===== src/rtl/mem_ctrl_pkg.sv =====
// Shared types and constants for the byte-serial memory controller.
// Holds the FSM encoding, data_len codes, bus widths and byte lane helpers.
package mem_ctrl_pkg;

  localparam int ADDR_W = 32;
  localparam int DATA_W = 32;
  localparam int BYTE_W = 8;

  localparam logic [ADDR_W-1:0] IO_BASE_DEFAULT = 32'h0003_0000;

  typedef enum logic [1:0] {
    ST_IDLE  = 2'd0,
    ST_READ  = 2'd1,
    ST_WRITE = 2'd2,
    ST_DONE  = 2'd3
  } state_e;

  // Loads carry the byte count, stores carry the byte count minus one.
  localparam logic [2:0] LEN_LB = 3'd1;
  localparam logic [2:0] LEN_LH = 3'd2;
  localparam logic [2:0] LEN_LW = 3'd4;
  localparam logic [2:0] LEN_SB = 3'd0;
  localparam logic [2:0] LEN_SH = 3'd1;
  localparam logic [2:0] LEN_SW = 3'd3;

  function automatic logic [BYTE_W-1:0] get_byte(input logic [DATA_W-1:0] w,
                                                 input logic [1:0]        idx);
    return w[idx*BYTE_W +: BYTE_W];
  endfunction

  function automatic logic [DATA_W-1:0] set_byte(input logic [DATA_W-1:0] w,
                                                 input logic [1:0]        idx,
                                                 input logic [BYTE_W-1:0] b);
    logic [DATA_W-1:0] r;
    r = w;
    r[idx*BYTE_W +: BYTE_W] = b;
    return r;
  endfunction

endpackage


===== src/rtl/mem_ctrl_if.sv =====
// CPU-side requester signals and byte-wide RAM/IO bus of the memory controller.
// slave is the controller view; master is the pipeline/RAM environment view.
interface mem_ctrl_if;
  import mem_ctrl_pkg::*;

  logic              rdy_in;
  logic              if_req;
  logic [ADDR_W-1:0] if_addr;
  logic              if_flush;
  logic              if_done;
  logic [DATA_W-1:0] if_data;
  logic              read_mem;
  logic              write_mem;
  logic [ADDR_W-1:0] mem_addr;
  logic [DATA_W-1:0] mem_wdata;
  logic [2:0]        data_len;
  logic              mem_load_done;
  logic [DATA_W-1:0] mem_rdata;
  logic [1:0]        busy_state;
  logic [BYTE_W-1:0] ram_din;
  logic [BYTE_W-1:0] ram_dout;
  logic [ADDR_W-1:0] ram_a;
  logic              ram_wr;
  logic              io_buffer_full;

  modport slave (
    input  rdy_in, if_req, if_addr, if_flush, read_mem, write_mem, mem_addr,
           mem_wdata, data_len, ram_din, io_buffer_full,
    output if_done, if_data, mem_load_done, mem_rdata, busy_state, ram_dout,
           ram_a, ram_wr
  );

  modport master (
    output rdy_in, if_req, if_addr, if_flush, read_mem, write_mem, mem_addr,
           mem_wdata, data_len, ram_din, io_buffer_full,
    input  if_done, if_data, mem_load_done, mem_rdata, busy_state, ram_dout,
           ram_a, ram_wr
  );

endinterface


===== src/rtl/mem_ctrl.sv =====
// Arbitrates IF fetches and MEM loads/stores onto a byte-serial RAM/IO bus, all outputs registered.
// Word read: 6 cycles accept-to-done; N-byte store: done in cycle N+1; requesters back off on busy_state.
module mem_ctrl
  import mem_ctrl_pkg::*;
#(
  parameter logic [ADDR_W-1:0] IO_BASE = IO_BASE_DEFAULT
) (
  input  logic       clk_in,
  input  logic       rst_in,
  mem_ctrl_if.slave  bus
);

  state_e            state_q, state_d;
  logic [2:0]        cnt_q, cnt_d;
  logic [2:0]        len_q, len_d;
  logic [ADDR_W-1:0] base_q, base_d;
  logic [DATA_W-1:0] wdat_q, wdat_d;
  logic [DATA_W-1:0] asm_q, asm_d;
  logic              is_if_q, is_if_d;
  logic              is_io_q, is_io_d;
  logic [1:0]        cool_q, cool_d;

  logic [ADDR_W-1:0] ram_a_q, ram_a_d;
  logic [BYTE_W-1:0] ram_dout_q, ram_dout_d;
  logic              ram_wr_q, ram_wr_d;
  logic              if_done_q, if_done_d;
  logic [DATA_W-1:0] if_data_q, if_data_d;
  logic              mem_done_q, mem_done_d;
  logic [DATA_W-1:0] mem_rdata_q, mem_rdata_d;
  logic [1:0]        busy_q, busy_d;

  logic              st_len_ok, ld_len_ok, io_addr, store_ok, load_ok, fetch_ok;
  logic [1:0]        rd_idx;

  assign st_len_ok = (bus.data_len == LEN_SB) || (bus.data_len == LEN_SH) ||
                     (bus.data_len == LEN_SW);
  assign ld_len_ok = (bus.data_len == LEN_LB) || (bus.data_len == LEN_LH) ||
                     (bus.data_len == LEN_LW);
  assign io_addr   = (bus.mem_addr >= IO_BASE);
  // The cooldown covers an IO FIFO that reports full a couple of cycles late.
  assign store_ok  = bus.write_mem && st_len_ok &&
                     !(io_addr && (bus.io_buffer_full || (cool_q != 2'd0)));
  assign load_ok   = bus.read_mem && ld_len_ok;
  assign fetch_ok  = bus.if_req && !bus.if_flush;

  // Byte k arrives two edges after its address was driven.
  assign rd_idx    = 2'(cnt_q - 3'd2);

  always_comb begin
    state_d     = state_q;
    cnt_d       = cnt_q;
    len_d       = len_q;
    base_d      = base_q;
    wdat_d      = wdat_q;
    asm_d       = asm_q;
    is_if_d     = is_if_q;
    is_io_d     = is_io_q;
    cool_d      = (cool_q != 2'd0) ? cool_q - 2'd1 : cool_q;
    ram_a_d     = ram_a_q;
    ram_dout_d  = ram_dout_q;
    ram_wr_d    = 1'b0;
    if_done_d   = 1'b0;
    if_data_d   = if_data_q;
    mem_done_d  = 1'b0;
    mem_rdata_d = mem_rdata_q;
    busy_d      = busy_q;

    case (state_q)
      ST_IDLE: begin
        busy_d = 2'b00;
        if (bus.rdy_in) begin
          if (store_ok) begin
            state_d    = ST_WRITE;
            len_d      = bus.data_len + 3'd1;
            base_d     = bus.mem_addr;
            wdat_d     = bus.mem_wdata;
            is_if_d    = 1'b0;
            is_io_d    = io_addr;
            cnt_d      = 3'd1;
            ram_a_d    = bus.mem_addr;
            ram_dout_d = get_byte(bus.mem_wdata, 2'd0);
            ram_wr_d   = 1'b1;
            busy_d     = 2'b01;
          end else if (load_ok) begin
            state_d = ST_READ;
            len_d   = bus.data_len;
            base_d  = bus.mem_addr;
            is_if_d = 1'b0;
            is_io_d = 1'b0;
            cnt_d   = 3'd1;
            asm_d   = '0;
            ram_a_d = bus.mem_addr;
            busy_d  = 2'b01;
          end else if (fetch_ok) begin
            state_d = ST_READ;
            len_d   = LEN_LW;
            base_d  = bus.if_addr;
            is_if_d = 1'b1;
            is_io_d = 1'b0;
            cnt_d   = 3'd1;
            asm_d   = '0;
            ram_a_d = bus.if_addr;
            busy_d  = 2'b10;
          end
        end
      end

      ST_READ: begin
        if (is_if_q && bus.if_flush) begin
          state_d = ST_IDLE;
          busy_d  = 2'b00;
        end else begin
          if (cnt_q < len_q) ram_a_d = base_q + ADDR_W'(cnt_q);
          if (cnt_q >= 3'd2) asm_d = set_byte(asm_q, rd_idx, bus.ram_din);
          cnt_d = cnt_q + 3'd1;
          if (cnt_q == len_q + 3'd1) begin
            state_d = ST_DONE;
            if (is_if_q) begin
              if_done_d = 1'b1;
              if_data_d = asm_d;
            end else begin
              mem_done_d  = 1'b1;
              mem_rdata_d = asm_d;
            end
          end
        end
      end

      ST_WRITE: begin
        if (cnt_q < len_q) begin
          ram_a_d    = base_q + ADDR_W'(cnt_q);
          ram_dout_d = get_byte(wdat_q, cnt_q[1:0]);
          ram_wr_d   = 1'b1;
          cnt_d      = cnt_q + 3'd1;
        end else begin
          state_d     = ST_DONE;
          mem_done_d  = 1'b1;
          mem_rdata_d = '0;
        end
      end

      ST_DONE: begin
        state_d = ST_IDLE;
        busy_d  = 2'b00;
        if (is_io_q) cool_d = 2'd2;
        is_io_d = 1'b0;
      end

      default: begin
        state_d = ST_IDLE;
        busy_d  = 2'b00;
      end
    endcase
  end

  always_ff @(posedge clk_in or posedge rst_in) begin
    if (rst_in) begin
      state_q     <= ST_IDLE;
      cnt_q       <= '0;
      len_q       <= '0;
      base_q      <= '0;
      wdat_q      <= '0;
      asm_q       <= '0;
      is_if_q     <= 1'b0;
      is_io_q     <= 1'b0;
      cool_q      <= '0;
      ram_a_q     <= '0;
      ram_dout_q  <= '0;
      ram_wr_q    <= 1'b0;
      if_done_q   <= 1'b0;
      if_data_q   <= '0;
      mem_done_q  <= 1'b0;
      mem_rdata_q <= '0;
      busy_q      <= '0;
    end else begin
      state_q     <= state_d;
      cnt_q       <= cnt_d;
      len_q       <= len_d;
      base_q      <= base_d;
      wdat_q      <= wdat_d;
      asm_q       <= asm_d;
      is_if_q     <= is_if_d;
      is_io_q     <= is_io_d;
      cool_q      <= cool_d;
      ram_a_q     <= ram_a_d;
      ram_dout_q  <= ram_dout_d;
      ram_wr_q    <= ram_wr_d;
      if_done_q   <= if_done_d;
      if_data_q   <= if_data_d;
      mem_done_q  <= mem_done_d;
      mem_rdata_q <= mem_rdata_d;
      busy_q      <= busy_d;
    end
  end

  assign bus.ram_a         = ram_a_q;
  assign bus.ram_dout      = ram_dout_q;
  assign bus.ram_wr        = ram_wr_q;
  assign bus.if_done       = if_done_q;
  assign bus.if_data       = if_data_q;
  assign bus.mem_load_done = mem_done_q;
  assign bus.mem_rdata     = mem_rdata_q;
  assign bus.busy_state    = busy_q;

endmodule

===== src/flat_wrapper.sv =====
// flat-port wrapper written by rule: the top's interface ports become plain ports
module mem_ctrl_flat import mem_ctrl_pkg::*;
#(
  parameter logic [ADDR_W-1:0] IO_BASE = IO_BASE_DEFAULT
)
  (clk_in, rst_in, bus_rdy_in, bus_if_req, bus_if_addr, bus_if_flush, bus_read_mem, bus_write_mem, bus_mem_addr, bus_mem_wdata, bus_data_len, bus_ram_din, bus_io_buffer_full, bus_if_done, bus_if_data, bus_mem_load_done, bus_mem_rdata, bus_busy_state, bus_ram_dout, bus_ram_a, bus_ram_wr);
  mem_ctrl_if bus_i ();
  input  logic clk_in;
  input  logic rst_in;
  input wire logic [$bits(bus_i.rdy_in)-1:0] bus_rdy_in;
  input wire logic [$bits(bus_i.if_req)-1:0] bus_if_req;
  input wire logic [$bits(bus_i.if_addr)-1:0] bus_if_addr;
  input wire logic [$bits(bus_i.if_flush)-1:0] bus_if_flush;
  input wire logic [$bits(bus_i.read_mem)-1:0] bus_read_mem;
  input wire logic [$bits(bus_i.write_mem)-1:0] bus_write_mem;
  input wire logic [$bits(bus_i.mem_addr)-1:0] bus_mem_addr;
  input wire logic [$bits(bus_i.mem_wdata)-1:0] bus_mem_wdata;
  input wire logic [$bits(bus_i.data_len)-1:0] bus_data_len;
  input wire logic [$bits(bus_i.ram_din)-1:0] bus_ram_din;
  input wire logic [$bits(bus_i.io_buffer_full)-1:0] bus_io_buffer_full;
  output wire logic [$bits(bus_i.if_done)-1:0] bus_if_done;
  output wire logic [$bits(bus_i.if_data)-1:0] bus_if_data;
  output wire logic [$bits(bus_i.mem_load_done)-1:0] bus_mem_load_done;
  output wire logic [$bits(bus_i.mem_rdata)-1:0] bus_mem_rdata;
  output wire logic [$bits(bus_i.busy_state)-1:0] bus_busy_state;
  output wire logic [$bits(bus_i.ram_dout)-1:0] bus_ram_dout;
  output wire logic [$bits(bus_i.ram_a)-1:0] bus_ram_a;
  output wire logic [$bits(bus_i.ram_wr)-1:0] bus_ram_wr;
  assign bus_i.rdy_in = bus_rdy_in;
  assign bus_i.if_req = bus_if_req;
  assign bus_i.if_addr = bus_if_addr;
  assign bus_i.if_flush = bus_if_flush;
  assign bus_i.read_mem = bus_read_mem;
  assign bus_i.write_mem = bus_write_mem;
  assign bus_i.mem_addr = bus_mem_addr;
  assign bus_i.mem_wdata = bus_mem_wdata;
  assign bus_i.data_len = bus_data_len;
  assign bus_i.ram_din = bus_ram_din;
  assign bus_i.io_buffer_full = bus_io_buffer_full;
  assign bus_if_done = bus_i.if_done;
  assign bus_if_data = bus_i.if_data;
  assign bus_mem_load_done = bus_i.mem_load_done;
  assign bus_mem_rdata = bus_i.mem_rdata;
  assign bus_busy_state = bus_i.busy_state;
  assign bus_ram_dout = bus_i.ram_dout;
  assign bus_ram_a = bus_i.ram_a;
  assign bus_ram_wr = bus_i.ram_wr;
  mem_ctrl #(.IO_BASE(IO_BASE)) u_core (.clk_in(clk_in), .rst_in(rst_in), .bus(bus_i));
endmodule

===== config.mk =====
export PLATFORM = ihp-sg13g2
export DESIGN_NAME = mem_ctrl_flat
export DESIGN_NICKNAME = d
export VERILOG_FILES = /design/src/rtl/mem_ctrl_pkg.sv /design/src/rtl/mem_ctrl_if.sv /design/src/rtl/mem_ctrl.sv /design/src/flat_wrapper.sv
export SDC_FILE = /design/constraint.sdc
export NUM_CORES = 1
export LEC_CHECK = 0
export BUFFER_PORTS_ARGS = -buffer_cell sg13g2_buf_2
export CAP_MARGIN = 20
export CELL_PAD_IN_SITES_DETAIL_PLACEMENT = 1
export CELL_PAD_IN_SITES_GLOBAL_PLACEMENT = 1
export CORE_ASPECT_RATIO = 0.7
export CORE_MARGIN = 24
export CORE_UTILIZATION = 41
export DETAILED_ROUTE_END_ITERATION = 10
export HOLD_SLACK_MARGIN = 0.12
export PLACE_DENSITY = 0.89
export SLEW_MARGIN = 25
export SYNTH_ARGS = -nofsm -noshare
export SYNTH_HDL_FRONTEND = slang
export SYNTH_SLANG_ARGS = --single-unit

===== constraint.sdc =====
create_clock -name clk_in -period 3.7 [get_ports clk_in]
set_clock_uncertainty 0.1 [all_clocks]
set_input_delay 0 -clock clk_in [delete_from_list [all_inputs] [get_ports clk_in]]
set_output_delay 0 -clock clk_in [all_outputs]
set_load 0.02 [all_outputs]

==> results_dict.tcl, run 1 <==
set metrics [dict create \
    outcome "complete, no violations" \
    metal3_length_microns 24200 \
    grt_pass1_wl_microns 77400 \
    fp-row-count 47 \
    min_period_ns 3.04 \
    route.detailed.drc 0 \
    synth_compound_area_share_pct 7.83 \
    cts.path.max_buffers 3 \
    total_power_w 0.00968 \
    synth_comb_area_leader "multiplexers" \
    drt_iter0_drc 483 \
    routed.top_layer "Metal5" \
    antenna_left 0 \
    syn_nets 1133 \
    critPathKind "input port to flop" \
    multiInputGateArea_sq_mm 0.00807 \
    num_vias 9009 \
    dp_slack_ns 1.36 \
    ys_seq_elements 217 \
    cts_root_buffer "buf_8" \
    fillers 2882 \
    overflow 0 \
    io_pins 224 \
    viasPerCell 6.29 \
    metal4_length_microns 1000 \
    place_congestion 0.555 \
    ys.flop_type "dfrbpq_1" \
    nNetsFinal 1547 \
    drv_slew 0 \
    tightest_slew_ns 0.816 \
    dr.pass1.iters 4 \
    hold_ws_ns 0.155 \
    h-tree-depth 2 \
    relSlewSlack_pct 67.4 \
    wl_metal2_microns 26700 \
    setup_viol 0 \
    io_buffers 223 \
    cp_max_fo 8 \
    critPathLaunchType "input port" \
    maxCapViolCount 0 \
    clk_latency_ns 0.30 \
    r2r_cells 10 \
    dp_cells 1277 \
    grt_max_degree 9 \
    yosys.area_share.simple_pct 12.3 \
    numCtsBuffers 33 \
    cts_sinks 217 \
    die-height_microns 231 \
    n_antenna_cell 0 \
    area_growth_pct 28.3 \
    synthMuxAreaShare_pct 18.4 \
    synth_area_sq_mm 0.0196 \
    core_area_sq_mm 0.0464 \
    crit_path_end_kind "flop" \
    fmax_mhz 329 \
    finalWorstSetupSlack_ns 0.658 \
    initial_core_util_pct 42.2 \
    num_tap_cells 0 \
    grtUsageTotal_pct 9.25 \
    p_per_area_mw_per_mm2 385 \
    synth.avg_cell_area_sq_um 19.3 \
    fin_cells 1432 \
    final_hold_viol_count 0 \
    crit_required_ns 3.77 \
    critPathArrivalTime_ns 3.11 \
    cts_setup_buffers 0 \
    worst_ir_drop_vdd_uv 4630 \
    hpwl_microns 38400 \
    hp-class "input port to flop" \
    antenna_found_initial 0 \
    tns_ns 0 \
    clkTransAtPathRegs_ns 0.03 \
    holdPathStages 3 \
    grt_pass1_vias 9813 \
    ff_latch_area_sq_mm 0.0106 \
    p_leak_nw 1390 \
    yosysWarnings 1 \
    finalCritPeriodShare_pct 82.2 \
    syn_inst 1018 \
    wire_per_inst_microns 36.3 \
    fanout_violations 0 \
    ys_types 31 \
    die_area_sq_mm 0.0714 \
    synth-xor-area-share_pct 2.67 \
    yosysSeqAreaShare_pct 54.2 \
    drive_gt1_share_pct 18.6 \
    totalWireLength_microns 52000 \
    rsz0062_at_grt "no" \
    fp.dieW_microns 309 \
    cts_tree "built" \
]
cell families (layout without fill, tap and decap cells):
family	Yosys count	after routing
XOR/XNOR	36	36
AND/OR/NAND/NOR	296	296
multiplexers	190	190
flip-flops	217	217
buffers and inverters	113	527
AO/OA/AOI/OAI	166	166
where the power goes:
part / internal (W) / switching [W]
Sequential: 0.00451 / 0.000431
Combinational: 0.00129 / 0.00152
Clock: 0.00123 / 0.000689
Total: 0.00704 / 0.00264
worst max-delay path, cell delays in order:
cell and delay, ns:
dlygate4sd3_1 0.35, buf_2 0.08, nor4_1 0.03, dlygate4sd3_1 0.37
nand2_1 0.08, nor3_2 0.08, nor3_1 0.47, buf_2 0.30
buf_1 0.22, buf_1 0.26, mux2_1 0.21, dlygate4sd3_1 0.41
mux2_1 0.15, o21ai_1 0.09
state kept, by name, indices dropped and copies added (netlist names), 3 cells and up:
signal / flops
u_core.bus.if_data: 32
u_core.cnt_q: 3
u_core.len_q: 3
u_core.bus.mem_rdata: 32
u_core.base_q: 32
u_core.bus.ram_a: 32
u_core.bus.ram_dout: 8
u_core.asm_q: 32
u_core.wdat_q: 32
timing repair:
item                      in CTS  in global routing
hold buffers                 120                  0
gates resized for setup        0                  0
hold endpoints to repair     228                  0
final timing paths:
check | from | end | slack [ns]
worst max-delay path | bus_mem_addr[31] | u_core.bus.ram_a[10]$_DFFE_PP0P_ | 0.66
worst min-delay path | bus_mem_wdata[25] | u_core.wdat_q[25]$_DFFE_PP0P_ | 0.16
worst max register to register | u_core.cool_q[0]$_DFF_PP0_ | u_core.bus.ram_a[10]$_DFFE_PP0P_ | 0.99
worst min register to register | u_core.cool_q[0]$_DFF_PP0_ | u_core.cool_q[0]$_DFF_PP0_ | 0.17
max in group asynchronous | rst_in | u_core.bus.mem_rdata[27]$_DFFE_PP0P_ | 1.94
min in group asynchronous | rst_in | u_core.wdat_q[14]$_DFFE_PP0P_ | 0.23
through the flow:
stage	utilization [%]	area (sq um)
3_5_place_dp	46.9	21700
5_1_grt	54.2	25100
4_1_cts	54.2	25100
2_1_floorplan	-	19600
3_3_place_gp	46.9	21700
6_report	54.2	25100
synth_stat cells (8+ instances only):
master,instances,share of area [%]
a21oi_1,30,1.4
and2_1,8,0.37
buf_1,29,1.1
buf_2,33,1.5
buf_4,10,0.74
dfrbpq_1,217,54
inv_1,40,1.1
mux2_1,182,17
mux4_1,8,1.6
nand2_1,174,6.4
nand2b_1,10,0.46
nand3_1,20,0.93
nand4_1,12,0.67
nor2_1,34,1.3
nor2b_1,9,0.42
nor3_1,9,0.42
o21ai_1,127,5.9
xnor2_1,14,1.0
xor2_1,22,1.6
per-layer routing:
metal,GRT usage (%),vias to the layer above
Metal4,0.165,2
Metal5,0,-
Metal3,15.7,140
Metal1,-,4479
Metal2,21.7,4388
placed cells by master, fill, tap and decap left out, types with 2 or more instances in the layout:
master,n
buf_2,225
dfrbpq_1,217
mux2_1,182
nand2_1,174
o21ai_1,127
dlygate4sd3_1,120
buf_1,107
inv_1,40
nor2_1,34
a21oi_1,30
buf_16,29
xor2_1,22
nand3_1,20
xnor2_1,14
nand4_1,12
nand2b_1,10
nor2b_1,9
nor3_1,9
and2_1,8
mux4_1,8
a21o_1,5
or2_1,5
buf_8,5
nor4_1,4
nand3b_1,3
a22oi_1,3
nor4_2,3
and3_1,2
cell type report:
type,instances,area share [%]
Timing Repair Buffer,452,19.0
Sequential cell,217,42.3
Clock buffer,34,5.70
Clock inverter,1,0.0217
Multi-Input combinational cell,688,32.1
Inverter,40,0.873
No activity file was read; power rests on OpenSTA's default activity.
==> run 2, diff against run 1 <==
clock period = 2.6 ns   (was 3.7 ns; I/O delays follow)
==> run 2 against run 1 <==
Non-clock buffer count up 14. Global-route usage up 0.30 points. Sequential cell count unchanged. Die area unchanged. Sequential share of layout area down 0.22 points. Sequential power up 42%.
==> results_dict.tcl, run 2 (synthesized netlist as in run 1, its figures left out) <==
set metrics [dict create \
    crit_path_end_kind "flop" \
    total_power_w 0.0139 \
    h-tree-depth 2 \
    outcome "complete, no violations" \
    grt_pass1_vias 9994 \
    metal3_length_microns 24100 \
    rsz0062_at_grt "no" \
    cts_tree "built" \
    place_congestion 0.552 \
    antenna_left 0 \
    crit_required_ns 2.67 \
    wl_metal2_microns 28300 \
    relSlewSlack_pct 77.4 \
    clock_power_share_pct 19.9 \
    fmax_mhz 424 \
    n_antenna_cell 0 \
    initial_core_util_pct 42.2 \
    grt_max_degree 9 \
    worst_ir_drop_vdd_uv 12700 \
    hpwl_microns 38200 \
    cts.path.max_buffers 3 \
    setup_viol 0 \
    metal4_length_microns 1240 \
    finalWorstSetupSlack_ns 0.243 \
    cp_max_fo 8 \
    crit_buf_inv 4 \
    tightest_slew_ns 0.566 \
    grt_pass1_wl_microns 79100 \
    num_tap_cells 0 \
    max_stage_delay_ns 0.42 \
    holdPathStages 7 \
    die_area_sq_mm 0.0714 \
    final_hold_viol_count 0 \
    fp.dieW_microns 309 \
    num_vias 9177 \
    die-height_microns 231 \
    worstPathCellList "dlygate4sd3_1, buf_2, nand2b_1, nand3b_1, nor2b_1, nor3_2, buf_1, mux2_1, dlygate4sd3_1, mux2_1, o21ai_1" \
    p_int_w 0.0100 \
    fin_cells 1446 \
    area_growth_pct 28.9 \
    clkTransAtPathRegs_ns 0.03 \
    p_comb_share_pct 29.3 \
    netSwitchingPower_w 0.00382 \
    viasPerCell 6.35 \
    antenna_found_initial 0 \
    dr.pass1.iters 5 \
    drv_slew 0 \
    p_leak_nw 1380 \
    numCtsBuffers 33 \
    final_common_cell "buf_2" \
    fillers 2929 \
    cts_sinks 217 \
    final_cell_mix "buf_2, dfrbpq_1, mux2_1, nand2_1, o21ai_1" \
    hp-class "input port to flop" \
    grtUsageTotal_pct 9.56 \
    critPathArrivalTime_ns 2.42 \
    min_period_ns 2.36 \
    cts_root_buffer "buf_8" \
    fanout_violations 0 \
    drt_iter0_drc 510 \
    fp-row-count 47 \
    r2r-start "u_core.cool_q[0]$_DFF_PP0_" \
    crit_slowest_cell "dlygate4sd3_1" \
    dp_slack_ns 0.448 \
    route.detailed.drc 0 \
    critPathKind "input port to flop" \
    io_pins 224 \
    overflow 0 \
    critPathLaunchType "input port" \
    drive_gt1_share_pct 18.8 \
    critPathTopFamily "buffers and inverters" \
    r2r_end "u_core.bus.ram_a[13]$_DFFE_PP0P_" \
    min_from "bus_io_buffer_full" \
    seqPwrFrac_pct 50.8 \
    io_buffers 223 \
    tns_ns 0 \
    dp_cells 1291 \
    clk_latency_ns 0.30 \
    final_util_pct 54.5 \
    totalWireLength_microns 53700 \
    r2r_cells 8 \
    wire_per_inst_microns 37.1 \
    maxCapViolCount 0 \
    finalCritPeriodShare_pct 90.7 \
    min_delay_worst_endpoint "u_core.len_q[0]$_DFFE_PP0P_" \
    p_per_area_mw_per_mm2 549 \
    nNetsFinal 1561 \
    reg2reg_slack_ns 0.44 \
    core_area_sq_mm 0.0464 \
    p_sw_share_pct 27.6 \
]
==> run 2: cell types whose count changed in the layout (fill, tap and decap cells not counted), sizes merged <==
cell,previous run,this run
buf,366,380
==> run 2: power groups by stage <==
stage	Combinational, W	Sequential, W	Clock [W]
2_1_floorplan	0.00224	0.00724	0
3_3_place_gp	0.00370	0.00702	0
3_5_place_dp	0.00383	0.00705	0
4_1_cts	0.00402	0.00703	0.00276
5_1_grt	0.00442	0.00716	0.00289
6_report	0.00406	0.00705	0.00276
==> run 2: layer usage <==
| layer | part of all wire [%] | up-vias | track usage, % |
|---|---|---|---|
| Metal3 | 45 | 167 | 15.6 |
| Metal2 | 53 | 4500 | 23.1 |
| Metal4 | 2.3 | 0 | 0.206 |
| Metal5 | 0 | - | 0 |
| Metal1 | - | 4510 | - |
==> run 2: how the worst max path moves through the flow <==
stage | slack [ns] | end | from | cells past startpoint
final | 0.24 | u_core.bus.ram_a[13]$_DFFE_PP0P_ | bus_data_len[0] | 11
after global routing | 0.08 | u_core.bus.ram_a[4]$_DFFE_PP0P_ | bus_data_len[0] | 11
after CTS | 0.001 | u_core.bus.ram_a[11]$_DFFE_PP0P_ | bus_data_len[0] | 11
after detailed placement | 0.45 | u_core.bus.ram_a[10]$_DFFE_PP0P_ | bus_data_len[0] | 9
after global placement | 0.57 | u_core.bus.ram_a[5]$_DFFE_PP0P_ | bus_data_len[1] | 9
after floorplan | 0.43 | u_core.asm_q[0]$_DFFE_PP0P_ | rst_in | 1
==> run 2: layout make-up <==
class / instances / area, sq um / share of cell area, %
Multi-Input combinational cell: 688 / 8080 / 32.0
Inverter: 40 / 220 / 0.869
Sequential cell: 217 / 10600 / 42.1
Clock buffer: 34 / 1430 / 5.67
Timing Repair Buffer: 466 / 4900 / 19.4
Clock inverter: 1 / 5.44 / 0.0215
==> run 2: worst min-delay path: stages <==
cell	delay [ns]
buf_2	0.05
nor3_1	0.04
nor2b_1	0.11
nor2_2	0.13
xnor2_1	0.09
nand2_1	0.05
o21ai_1	0.04
==> run 2: stage by stage <==
stage | hold WS [ns] | cell area (sq um)
floorplan | 0.0198 | 19600
global placement | 0.0914 | 21900
detailed placement | 0.0943 | 21900
CTS | 0.121 | 25300
global route | 0.126 | 25300
finish | 0.156 | 25300
==> run 2: repair_timing <==
action	CTS	global route
gates resized for setup	0	1
hold endpoints to repair	227	0
endpoints found under the setup margin	0	52
setup buffers	0	0
hold buffers	120	0
==> run 3, diff against run 2 <==
RECOVER_POWER = 25   (was unset)
==> run 3 against run 2 <==
Critical path depth is the same. Die area is the same. Combinational power down 3%. Sequential share of layout area is 0.34 points higher. Critical endpoint unchanged. Critical path type unchanged. Utilization decreased by 0.43 points. Clock-buffer cell count unchanged.
==> results_dict.tcl, run 3 (synthesized netlist as in run 1, its figures left out) <==
set metrics [dict create \
    finalCritPeriodShare_pct 90.1 \
    use_metal2_pct 23.1 \
    p_leak_nw 1380 \
    drive_gt1_share_pct 11.1 \
    n_antenna_cell 0 \
    final_cell_mix "buf_1, dfrbpq_1, mux2_1, nand2_1, o21ai_1" \
    area_growth_pct 27.9 \
    crit_path_end_kind "flop" \
    min_delay_worst_endpoint "u_core.len_q[0]$_DFFE_PP0P_" \
    hp-class "input port to flop" \
    fp.dieW_microns 309 \
    core_area_sq_mm 0.0464 \
    io_buffers 223 \
    reg2reg_slack_ns 0.45 \
    antenna_left 0 \
    die-height_microns 231 \
    place_congestion 0.552 \
    worstPathCellList "dlygate4sd3_1, buf_2, nand2b_1, nand3b_1, nor2b_1, nor3_2, buf_1, mux2_1, dlygate4sd3_1, mux2_1, o21ai_1" \
    r2r-start "u_core.cool_q[0]$_DFF_PP0_" \
    fmax_mhz 427 \
    relSlewSlack_pct 78.8 \
    critPathArrivalTime_ns 2.41 \
    dr.pass1.iters 5 \
    critPathLaunchType "input port" \
    p_per_area_mw_per_mm2 548 \
    cts_sinks 217 \
    grt_pass1_wl_microns 79100 \
    initial_core_util_pct 42.2 \
    h-tree-depth 2 \
    min_from "bus_io_buffer_full" \
    clkTransAtPathRegs_ns 0.03 \
    crit_slowest_cell "dlygate4sd3_1" \
    crit_buf_inv 4 \
    maxCapViolCount 0 \
    holdPathStages 7 \
    critPathTopFamily "buffers and inverters" \
    route.detailed.drc 0 \
    worst_ir_drop_vdd_uv 12700 \
    grt_pass1_vias 9994 \
    r2r_end "u_core.bus.ram_a[13]$_DFFE_PP0P_" \
    min_period_ns 2.34 \
    final_common_cell "buf_1" \
    cts_root_buffer "buf_8" \
    fp-row-count 47 \
    cts.path.max_buffers 3 \
    outcome "complete, no violations" \
    max_stage_delay_ns 0.42 \
    num_tap_cells 0 \
    viasPerCell 6.33 \
    busiest_layer "Metal2" \
    tns_ns 0 \
    setup_viol 0 \
    cts_tree "built" \
    hold_ws_ns 0.153 \
    grt_util_metal4_pct 0.206 \
    tightest_slew_ns 0.533 \
    rsz0062_at_grt "no" \
    overflow 0 \
    cp_max_fo 8 \
    grtUsageTotal_pct 9.56 \
    num_vias 9159 \
    die_area_sq_mm 0.0714 \
    clk_latency_ns 0.31 \
    nNetsFinal 1561 \
    wire_per_inst_microns 37.0 \
    r2r_cells 8 \
    final_hold_viol_count 0 \
    numCtsBuffers 33 \
    grt_max_degree 9 \
    use_metal3_pct 15.6 \
    fanout_violations 0 \
    totalWireLength_microns 53500 \
    crit_required_ns 2.67 \
    critPathKind "input port to flop" \
    io_pins 224 \
    antenna_found_initial 0 \
    hpwl_microns 38200 \
    drt_iter0_drc 567 \
    drv_slew 0 \
]
## run 3: cell types whose count changed in the layout (fill, tap and decap cells not counted)
cell   previous run  this run
buf_1           116       226
inv_2             1         0
inv_1            40        41
buf_2           228       118
## run 3: worst max-delay path by stage
stage                          from                                to  depth (start not counted)
floorplan                    rst_in       u_core.asm_q[0]$_DFFE_PP0P_                          1
global placement    bus_data_len[1]   u_core.bus.ram_a[5]$_DFFE_PP0P_                          9
detailed placement  bus_data_len[0]  u_core.bus.ram_a[10]$_DFFE_PP0P_                          9
CTS                 bus_data_len[0]  u_core.bus.ram_a[11]$_DFFE_PP0P_                         11
global route        bus_data_len[0]   u_core.bus.ram_a[4]$_DFFE_PP0P_                         11
finish              bus_data_len[0]  u_core.bus.ram_a[13]$_DFFE_PP0P_                         11
## run 3: final cells by class
| class | instances | area (sq um) |
|---|---|---|
| Inverter | 40 | 218 |
| Multi-Input combinational cell | 688 | 8080 |
| Fill cell | 2957 | 21300 |
| Clock buffer | 34 | 1430 |
| Sequential cell | 217 | 10600 |
| Timing Repair Buffer | 466 | 4700 |
| Clock inverter | 1 | 5.44 |
## run 3: what timing repair did
item	CTS	global route
endpoints found under the setup margin	0	52
hold buffers	120	0
gates resized for setup	0	1
hold endpoints to repair	227	0
setup buffers	0	0
## run 3: tightest hold or removal path: cells and delay by family
kind                      cells  cell delay [ns]
and+or+nand+nor               4             0.33
xor gates and xnor gates      1             0.09
buffers and inverters         1             0.05
AOI/OAI and AO/OA             1             0.04
## run 3: report_power, final
part           total (W)  internal [W]  switching (W)
combinational    0.00392       0.00174        0.00218
clock            0.00276       0.00175        0.00101
sequential       0.00704       0.00642       0.000619
## run 3: metrics by stage
stage | cells | power [W] | setup WS (ns) | cell area (sq um) | util, %
after global routing | 1446 | 0.0143 | 0.0773 | 25100 | 54.0
final | 1446 | 0.0137 | 0.257 | 25100 | 54.0
after global placement | 1291 | 0.0107 | 0.572 | 21900 | 47.1
after detailed placement | 1291 | 0.0109 | 0.448 | 21900 | 47.1
after CTS | 1446 | 0.0138 | 0.00117 | 25300 | 54.4
after floorplan | 1018 | 0.00948 | 0.429 | 19600 | -
## run 3: routing by layer
metal	up-vias	routed length [microns]
Metal4	2	1110
Metal5	-	11
Metal3	168	24100
Metal2	4483	28400
Metal1	4506	-
